## src/rtl/uart_pkg.sv

```systemverilog
// Shared receiver state encoding and parity-sense constants for the UART receive path.
package uart_pkg;

    typedef enum logic [2:0] {
        IDLE,
        START,
        DATA,
        PARITY,
        STOP,
        BREAK_WAIT
    } rx_state_e;

    localparam logic PARITY_EVEN = 1'b0;
    localparam logic PARITY_ODD  = 1'b1;

endpackage

```

## src/rtl/uart_sync2.sv

```systemverilog
// Two-flop synchronizer for an asynchronous level; 2 clk latency, reset value is a parameter.
module uart_sync2 #(
    parameter logic RESET_VAL = 1'b1
) (
    input  logic clk,
    input  logic reset,
    input  logic i_async,
    output logic o_sync
);

    logic r_meta;
    logic r_sync;

    always_ff @(posedge clk) begin
        if (!reset) begin
            r_meta <= RESET_VAL;
            r_sync <= RESET_VAL;
        end else begin
            r_meta <= i_async;
            r_sync <= r_meta;
        end
    end

    assign o_sync = r_sync;

endmodule

```

## src/rtl/uart_rx_oversampled.sv

```systemverilog
// Oversampled UART receiver: rx_valid rises 1 clk after the stop-bit sample tick.
// Holds a word until rx_ready; a frame finishing while a word is pending is dropped with an overrun pulse.
module uart_rx_oversampled #(
    parameter int DATA_BITS    = 8,
    parameter int OVERSAMPLING = 16,
    parameter int PARITY_EN    = 0,
    parameter int PARITY_ODD   = 0
) (
    input  logic                 clk,
    input  logic                 reset,
    input  logic                 tick,
    input  logic                 rx,
    output logic [DATA_BITS-1:0] rx_data,
    output logic                 rx_valid,
    input  logic                 rx_ready,
    output logic                 frame_err,
    output logic                 parity_err,
    output logic                 overrun
);

    import uart_pkg::*;

    localparam int SW = $clog2(OVERSAMPLING);
    localparam int BW = $clog2(DATA_BITS);
    localparam logic [SW-1:0] MID      = SW'(OVERSAMPLING / 2 - 1);
    localparam logic [SW-1:0] LAST     = SW'(OVERSAMPLING - 1);
    localparam logic [BW-1:0] BIT_LAST = BW'(DATA_BITS - 1);
    localparam logic          W_SENSE  = (PARITY_ODD != 0) ? uart_pkg::PARITY_ODD : PARITY_EVEN;

    rx_state_e r_state;
    rx_state_e w_next;

    logic                 w_rx_s;
    logic [SW-1:0]        r_sample_cnt;
    logic [BW-1:0]        r_bit_cnt;
    logic [DATA_BITS-1:0] r_shift;
    logic                 r_par_err;
    logic [DATA_BITS-1:0] r_data;
    logic                 r_valid;
    logic                 r_frame_err;
    logic                 r_parity_err;
    logic                 r_overrun;

    logic w_at_mid;
    logic w_at_last;
    logic w_shift_en;
    logic w_par_en;
    logic w_complete;
    logic w_load;

    uart_sync2 #(.RESET_VAL(1'b1)) u_sync (
        .clk     (clk),
        .reset   (reset),
        .i_async (rx),
        .o_sync  (w_rx_s)
    );

    assign w_at_mid  = (r_sample_cnt == MID);
    assign w_at_last = (r_sample_cnt == LAST);

    always_ff @(posedge clk) begin
        if (!reset) begin
            r_state <= IDLE;
        end else begin
            r_state <= w_next;
        end
    end

    always_comb begin
        w_next = r_state;
        if (tick) begin
            case (r_state)
                IDLE: begin
                    if (!w_rx_s) w_next = START;
                end
                START: begin
                    if (w_at_mid) begin
                        if (w_rx_s) w_next = IDLE;
                        else        w_next = DATA;
                    end
                end
                DATA: begin
                    if (w_at_last && (r_bit_cnt == BIT_LAST)) begin
                        if (PARITY_EN != 0) w_next = PARITY;
                        else                w_next = STOP;
                    end
                end
                PARITY: begin
                    if (w_at_last) w_next = STOP;
                end
                STOP: begin
                    if (w_at_last) begin
                        if (w_rx_s) w_next = IDLE;
                        else        w_next = BREAK_WAIT;
                    end
                end
                BREAK_WAIT: begin
                    if (w_rx_s) w_next = IDLE;
                end
                default: w_next = IDLE;
            endcase
        end
    end

    always_comb begin
        w_shift_en = 1'b0;
        w_par_en   = 1'b0;
        w_complete = 1'b0;
        if (tick && w_at_last) begin
            w_shift_en = (r_state == DATA);
            w_par_en   = (r_state == PARITY);
            w_complete = (r_state == STOP);
        end
    end

    // Sample counter restarts on every state change, so DATA/PARITY/STOP samples land mid-bit.
    always_ff @(posedge clk) begin
        if (!reset) begin
            r_sample_cnt <= '0;
            r_bit_cnt    <= '0;
            r_shift      <= '0;
            r_par_err    <= 1'b0;
        end else if (tick) begin
            if ((w_next != r_state) || w_at_last || (r_state == IDLE) || (r_state == BREAK_WAIT)) begin
                r_sample_cnt <= '0;
            end else begin
                r_sample_cnt <= r_sample_cnt + 1'b1;
            end
            if (r_state == START) begin
                r_bit_cnt <= '0;
            end else if (w_shift_en) begin
                r_bit_cnt <= r_bit_cnt + 1'b1;
            end
            if (w_shift_en) begin
                r_shift <= {w_rx_s, r_shift[DATA_BITS-1:1]};
            end
            if (w_par_en) begin
                r_par_err <= (^r_shift) ^ w_rx_s ^ W_SENSE;
            end
        end
    end

    assign w_load = w_complete && (!r_valid || rx_ready);

    always_ff @(posedge clk) begin
        if (!reset) begin
            r_data       <= '0;
            r_valid      <= 1'b0;
            r_frame_err  <= 1'b0;
            r_parity_err <= 1'b0;
            r_overrun    <= 1'b0;
        end else begin
            r_overrun <= w_complete && r_valid && !rx_ready;
            if (w_load) begin
                r_data       <= r_shift;
                r_frame_err  <= ~w_rx_s;
                r_parity_err <= r_par_err;
                r_valid      <= 1'b1;
            end else if (r_valid && rx_ready) begin
                r_valid <= 1'b0;
            end
        end
    end

    assign rx_data    = r_data;
    assign rx_valid   = r_valid;
    assign frame_err  = r_frame_err;
    assign parity_err = r_parity_err;
    assign overrun    = r_overrun;

endmodule

```

## config.mk

```make
export PLATFORM = ihp-sg13g2
export DESIGN_NAME = uart_rx_oversampled
export DESIGN_NICKNAME = d
export VERILOG_FILES = /design/src/rtl/uart_pkg.sv /design/src/rtl/uart_sync2.sv /design/src/rtl/uart_rx_oversampled.sv
export SDC_FILE = /design/constraint.sdc
export NUM_CORES = 1
export LEC_CHECK = 0
export BUFFER_PORTS_ARGS = -buffer_cell sg13g2_buf_4
export CAP_MARGIN = 5
export CELL_PAD_IN_SITES_DETAIL_PLACEMENT = 1
export CELL_PAD_IN_SITES_GLOBAL_PLACEMENT = 1
export CORE_ASPECT_RATIO = 1.2
export CORE_MARGIN = 25
export CORE_UTILIZATION = 47
export CTS_CLUSTER_SIZE = 7
export DETAILED_ROUTE_END_ITERATION = 6
export HOLD_SLACK_MARGIN = 0.06
export PLACE_DENSITY = 0.83
export SYNTH_ARGS = -nofsm -noshare
export SYNTH_HDL_FRONTEND = slang
export SYNTH_SLANG_ARGS = --single-unit
```

## constraint.sdc

```tcl
create_clock -name clk -period 1.31 [get_ports clk]
set_input_delay 0.131 -clock clk [delete_from_list [all_inputs] [get_ports clk]]
set_output_delay 0.131 -clock clk [all_outputs]
set_load 0.02 [all_outputs]
```

==> metrics.md, run 1 <==
| Metric | Value |
|---|---|
| Post-synthesis register bit count | `33` |
| Die Wd | `around 120 um` |
| Unique masters post-synth | `30` |
| Max_slew headroom | `between 80% and 90%` |
| Worst-path clk slew | `~40 ps` |
| Row Count | `23` |
| Htree depth | `3` |
| Max-cap viol count | `0` |
| Nets | `266` |
| Area contributors post-synth | `dfrbpq_1, a21oi_1, nand2b_1` |
| Clock Skews | `5.54 ps` |
| YS warnings | `1` |
| Final Cycle Share | `92.9%` |
| Dpl cells | `between 200 and 250` |
| Synth Flop Type | `dfrbpq_1` |
| Run status | `complete, no violations` |
| Tightest Hold Check Type | `primary input to flip-flop` |
| Gpl congestion | `0.496` |
| Filler cell count | `442` |
| Switch share | `~15%` |
| Clock buffer depth | `2` |
| Worst setup path class | `flip-flop to flip-flop` |
| Die height | `139 um` |
| Tapcells | `0` |
| Root buffer cell | `buf_4` |
| CP Data Required Time | `1410 ps` |
| Synth cell count leaders | `dfrbpq_1, a21oi_1, nand2_1` |
| Tmin final | `around 1200 ps` |
| Internal power | `about 1.6 mW` |
| Worst skew pair latency | `between 200 and 250 ps` |
| Overall routing resource usage | `4.88%` |
| Comb pwr share | `2.8%` |
| TritonCTS clock tree | `done` |
| Core area | `~0.0064 mm^2` |
| Synth area leader | `dfrbpq_1` |
| Sequential share of power | `70.4%` |
| Switching pwr | `between 0.2 and 0.3 mW` |
| Design Area, Final | `0.00381 mm^2` |
| CP endpoint kind | `flip-flop` |
| Final non-filler cell total | `266` |
| Vias per cell | `approximately 5.6` |
| Seq. cell area | `0.00162 mm^2` |
| Wire per inst | `22.3 um` |
| Cts bufs inserted | `9` |
| # clock sinks | `33` |
| Synth Cell Area | `0.00313 mm^2` |
| Initial antenna violation count | `0` |
| Final hold slack | `132 ps` |
| Area delta synth->final | `21.8%` |
| DRT iter0 DRCs | `96` |
| Final routed DRC violation total | `0` |
| Initial Utilization | `between 40% and 50%` |
| Die area | `0.0174 mm^2` |
| Diode count | `0` |
| Count of input and output buffers | `16` |
| Final setup vio count | `0` |
| Setup TNS | `0 ps` |
| Pwr dens | `507 mW/mm^2` |
| Io pins | `17` |
| Largest net degree at the start of global routing | `9` |
| Footprint of the multi-input gates | `0.00130 mm^2` |
| Part of the power in the clock network | `26.7%` |
| Final WL | `5940 um` |
| Detailed-route via count | `1499` |
| 1st-pass router iterations | `4` |
| Slew Viols, Final | `0` |
| Top cell type's share of synthesized area | `between 50 and 60%` |
| Peak VDD IR | `3070 uV` |
| Count leader, synth | `dfrbpq_1` |
| Ratio of cells with drive above 1 in the final layout | `12.8%` |
| Gr ovfl total | `0` |
| First-pass GRT wire length | `9450 um` |
| Vias in the first global route | `roughly 1500` |
| Worst-Margin Slew | `299 ps` |
| Crit-path max FO | `7` |
| Pleak | `150 nW` |
| Worst setup SP type | `flip-flop` |
| Area after DPL | `roughly 0.0036 mm^2` |
| DP Wirelength | `4480 um` |
| Max Clk Rate | `822 MHz` |
| Sequential share of the synthesized area | `51.6%` |
| Final ANT Viol Nets | `0` |
| CP arrival | `roughly 1300 ps` |
| Syn avg cell area | `16.7 um^2` |
| Post-Synthesis Cells | `188` |
| Max-fanout violation count | `0` |
| Final Hold Fails | `0` |
| Reg-to-reg slack, setup | `90 ps` |
-- power by group through the flow --
stage	Sequential [mW]	Combinational, mW	Clock (mW)
2_1_floorplan	1.38	0.0334	0
3_3_place_gp	1.38	0.0473	0
3_5_place_dp	1.38	0.0493	0
4_1_cts	1.36	0.0514	0.535
5_1_grt	1.36	0.0621	0.580
6_report	1.36	0.0550	0.517
-- sequential cells by signal, indices dropped and copies added (netlist names) --
signal and cells:
r_shift 8, rx_data 8, r_sample_cnt 4, r_bit_cnt 3, r_state 3, frame_err 1
overrun 1, parity_err 1, r_par_err 1, rx_valid 1, u_sync.o_sync 1, u_sync.r_meta 1
-- routing by layer --
| metal | routed length (um) | share of wire, % | track usage [%] |
|---|---|---|---|
| Metal4 | 209 | 3.5 | 0.0799 |
| Metal3 | 2350 | 40 | 6.53 |
| Metal2 | 3380 | 57 | 13.8 |
| Metal5 | 0 | 0 | 0 |
-- cells in the final DEF (no fill, tap or decap), types with 5 or more instances in the layout --
master,instances
buf_4,25
xnor2_1,6
a21oi_1,30
nand2_1,25
buf_1,18
inv_1,13
nor3_1,7
nand2b_1,21
nor2_1,6
o21ai_1,9
dfrbpq_1,33
nand3_1,7
buf_2,5
tiehi,33
-- kinds of logic (layout without fill, tap and decap cells) --
kind of cell           count (synthesis)  count (layout)  synth area share, %
AO/OA/AOI/OAI                         43              43                 12.9
XOR/XNOR                               9               9                 4.17
buffers and inverters                 18              64                 6.61
flip-flops                            33              33                 51.6
multiplexers                           3               3                 1.74
other                                  1              33                0.232
AND/OR/NAND/NOR                       81              81                 22.8
-- metrics by stage --
stage	power, mW	utilization, %	setup WS (ps)
after floorplan	1.41	-	224
after CTS	1.95	58.7	39.4
after detailed placement	1.43	55.8	50.0
final	1.93	59.3	93.1
after global routing	2.00	59.3	-3.06
after global placement	1.43	55.8	123
-- final cells by class --
class	instances	share of cell area [%]
inverter	7	1.05
clock inverter	7	0.999
timing repair buffer	41	11.8
multi-input combinational	136	34.1
clock buffer	9	3.43
tie	33	6.28
sequential	33	42.4
-- worst max-delay path: stages, from the launching register on --
cell and delay (ps):
dfrbpq_1 230, nand4_1 130, buf_2 140, nand3b_1 150, nor2b_2 120, buf_1 140
nand2b_1 100, a21oi_1 70
-- timing repair --
action	in CTS	in global routing
setup endpoints to repair	0	19
hold endpoints to repair	1	0
setup buffers	0	5
hold buffers	1	0
resized for setup	0	2
-- path summary, 6_finish.rpt --
kind,start,endpoint,cells past startpoint
hold / removal,rx_ready,overrun$_SDFF_PN0_,3
setup / recovery,r_sample_cnt[2]$_SDFFE_PN0P_,rx_data[0]$_SDFFE_PN0P_,7
hold reg to reg,u_sync.r_meta$_SDFF_PN1_,u_sync.o_sync$_SDFF_PN1_,1
setup reg to reg,r_sample_cnt[2]$_SDFFE_PN0P_,rx_data[0]$_SDFFE_PN0P_,7
(Power assumes the default switching activity.)
==> inputs of run 2 (changes only) <==
--- a/config.mk
+++ b/config.mk
@@ -11,11 +11,12 @@
 export CELL_PAD_IN_SITES_GLOBAL_PLACEMENT = 1
 export CORE_ASPECT_RATIO = 1.2
 export CORE_MARGIN = 25
-export CORE_UTILIZATION = 47
+export CORE_UTILIZATION = 48
+export CTS_BUF_LIST = sg13g2_buf_4
 export CTS_CLUSTER_SIZE = 7
 export DETAILED_ROUTE_END_ITERATION = 6
 export HOLD_SLACK_MARGIN = 0.06
-export PLACE_DENSITY = 0.83
+export PLACE_DENSITY = 0.84
 export SYNTH_ARGS = -nofsm -noshare
 export SYNTH_HDL_FRONTEND = slang
 export SYNTH_SLANG_ARGS = --single-unit
==> metrics.md, run 2 (synthesis gave the netlist of run 1 again) <==
| Metric | Value |
|---|---|
| Run status | `complete, no violations` |
| Root buffer cell | `buf_4` |
| Final setup vio count | `0 (unchanged)` |
| Final WL | `5540 um (-6.8%)` |
| Worst setup path class | `flip-flop to flip-flop` |
| Max Clk Rate | `847 MHz (+3.1%)` |
| Tapcells | `0 (unchanged)` |
| RSZ-0062 raised after global routing | `false` |
| Metal2 GRT Util | `13.0% (-0.84 points)` |
| Die Wd | `124 um (-0.63%)` |
| Tmin final | `1180 ps (-36.6 ps)` |
| Final Hold Fails | `0 (unchanged)` |
| Final Cycle Share | `90.1% (-2.8 points)` |
| Tightest Hold Check Type | `primary input to flip-flop` |
| Count of input and output buffers | `16 (unchanged)` |
| Wire per inst | `20.9 um (-6.4%)` |
| Final routed DRC violation total | `0 (unchanged)` |
| Worst R2R Path Depth | `7 (unchanged)` |
| 1st-pass router iterations | `4 (unchanged)` |
| Worst-Margin Slew | `268 ps (-30.8 ps)` |
| DRT iter0 DRCs | `57 (-41%)` |
| Slowest Stage Delay on Critical Path | `210 ps (-20 ps)` |
| DR WL Metal3 | `2190 um (-6.8%)` |
| Hold Path Stages | `3 (unchanged)` |
| GR Util Metal3 | `6.77% (+0.25 points)` |
| CP arrival | `1280 ps (-40 ps)` |
| CP Buf/Inv Count | `2 (unchanged)` |
| Metal4 usage in global routing | `0% (-0.080 points)` |
| Peak VDD IR | `2810 uV (-8.5%)` |
| Row Count | `23 (unchanged)` |
| Max_slew headroom | `89.3% (+1.2 points)` |
| R2R Path End | `r_sample_cnt[1]$_SDFFE_PN0P_` |
| TritonCTS clock tree | `done` |
| Final ANT Viol Nets | `0 (unchanged)` |
| Cts bufs inserted | `9 (unchanged)` |
| Max-cap viol count | `0 (unchanged)` |
| Grt peak-use layer | `Metal2` |
| Die height | `138 um (-0.67%)` |
| Io pins | `17 (unchanged)` |
| Area delta synth->final | `21.8% (unchanged)` |
| Dpl cells | `246 (+0.82%)` |
| Worst Hold End | `r_sample_cnt[2]$_SDFFE_PN0P_` |
| Pwr dens | `507 mW/mm^2 (about the same)` |
| Metal4 wire length | `38 um (-82%)` |
| CP Data Required Time | `1410 ps (about the same)` |
| Gpl congestion | `0.466 (-6.1%)` |
| FF-to-FF Start | `r_sample_cnt[1]$_SDFFE_PN0P_` |
| CP top delay family | `simple AND/OR/NAND/NOR gates` |
| WL Metal2 | `3300 um (-2.3%)` |
| CP endpoint kind | `flip-flop` |
| Nets | `265 (-0.38%)` |
| Detailed-route via count | `1409 (-6.0%)` |
| Worst-path cell chain | `buf_1, nand3_1, nor3_1, a221oi_1, buf_4, o21ai_1, a21oi_1` |
| Slew Viols, Final | `0 (unchanged)` |
| Pleak | `147 nW (-2.1%)` |
| Diode count | `0 (unchanged)` |
| First-pass GRT wire length | `9200 um (-2.6%)` |
| Htree depth | `3 (unchanged)` |
| Worst-path clk slew | `40 ps (about the same)` |
| Vias per cell | `5.32 (-5.6%)` |
| Initial antenna violation count | `0 (unchanged)` |
| Most frequent cells in the layout | `dfrbpq_1, tiehi, a21oi_1` |
| Worst setup SP type | `flip-flop` |
| Core area | `0.00634 mm^2 (-1.3%)` |
| Clock buffer depth | `2 (unchanged)` |
| Ratio of cells with drive above 1 in the final layout | `12.1% (-0.71 points)` |
| Slowest cell on crit path | `nor3_1` |
| Initial Utilization | `49.4% (+0.64 points)` |
| Reg-to-reg slack, setup | `130 ps (+40 ps)` |
| Gr ovfl total | `0 (unchanged)` |
| Crit-path max FO | `5 (-2)` |
| # clock sinks | `33 (unchanged)` |
| Final non-filler cell total | `265 (-0.38%)` |
| Largest net degree at the start of global routing | `9 (unchanged)` |
| Worst skew pair latency | `230 ps (about the same)` |
| Die area | `0.0171 mm^2 (-1.3%)` |
| Vias in the first global route | `1502 (-0.79%)` |
| DP Wirelength | `4340 um (-3.1%)` |
| Hold_sp | `reset` |
| Clock Skews | `5.90 ps (+0.368 ps)` |
| Setup TNS | `0 ps (unchanged)` |
| Max-fanout violation count | `0 (unchanged)` |
| Overall routing resource usage | `4.76% (-0.13 points)` |
==> run 2: what timing repair did <==
action,4_1_cts,5_1_grt
resized for setup,0,0
hold buffers,1,0
setup buffers,0,2
endpoints found under the hold margin,1,0
setup endpoints to repair,0,5
==> run 2: per-stage QoR <==
step | power [mW] | setup WS, ps | hold WS (ps) | utilization, % | instance area (um^2)
after global placement | 1.43 | 167 | 257 | 56.8 | 3600
after detailed placement | 1.43 | 109 | 275 | 56.8 | 3600
after CTS | 1.95 | 98.5 | 119 | 59.7 | 3780
after floorplan | 1.41 | 224 | 228 | - | 3360
final | 1.93 | 130 | 115 | 60.1 | 3810
after global routing | 2.01 | 4.48 | 121 | 60.1 | 3810
==> run 2: cell type report <==
cell class | instances | area, um^2
tie | 33 | 240
clock buffer | 9 | 131
timing repair buffer | 40 | 448
fill | 434 | 2530
inverter | 7 | 39.9
sequential | 33 | 1620
clock inverter | 7 | 38.1
multi-input combinational | 136 | 1300
==> run 2: power breakdown <==
group	total (mW)	internal, mW	switching, mW
Sequential	1.36	1.36	0.00246
Clock	0.517	0.267	0.250
Combinational	0.0545	0.0179	0.0366
Total	1.93	1.64	0.289
==> run 2: tightest hold or removal path: stages <==
cell and delay [ps]:
buf_4 60, inv_1 70, nor2_1 50
==> run 2: worst max path at each step <==
stage,from,end,slack [ps],depth (start not counted)
2_1_floorplan,r_sample_cnt[1]$_SDFFE_PN0P_,frame_err$_SDFFE_PN0P_,220,7
3_3_place_gp,r_sample_cnt[0]$_SDFFE_PN0P_,r_sample_cnt[2]$_SDFFE_PN0P_,170,6
3_5_place_dp,r_sample_cnt[0]$_SDFFE_PN0P_,rx_data[3]$_SDFFE_PN0P_,110,6
4_1_cts,r_sample_cnt[0]$_SDFFE_PN0P_,rx_data[3]$_SDFFE_PN0P_,100,6
5_1_grt,r_state[2]$_SDFF_PN0_,r_shift[0]$_SDFFE_PN0P_,4,6
6_report,r_sample_cnt[1]$_SDFFE_PN0P_,r_sample_cnt[1]$_SDFFE_PN0P_,130,7
==> run 2: layer usage <==
layer   part of all wire (%)  vias up
Metal5                  0.13        -
Metal4                  0.69        2
Metal3                    40       13
Metal1                     -      777
Metal2                    60      617
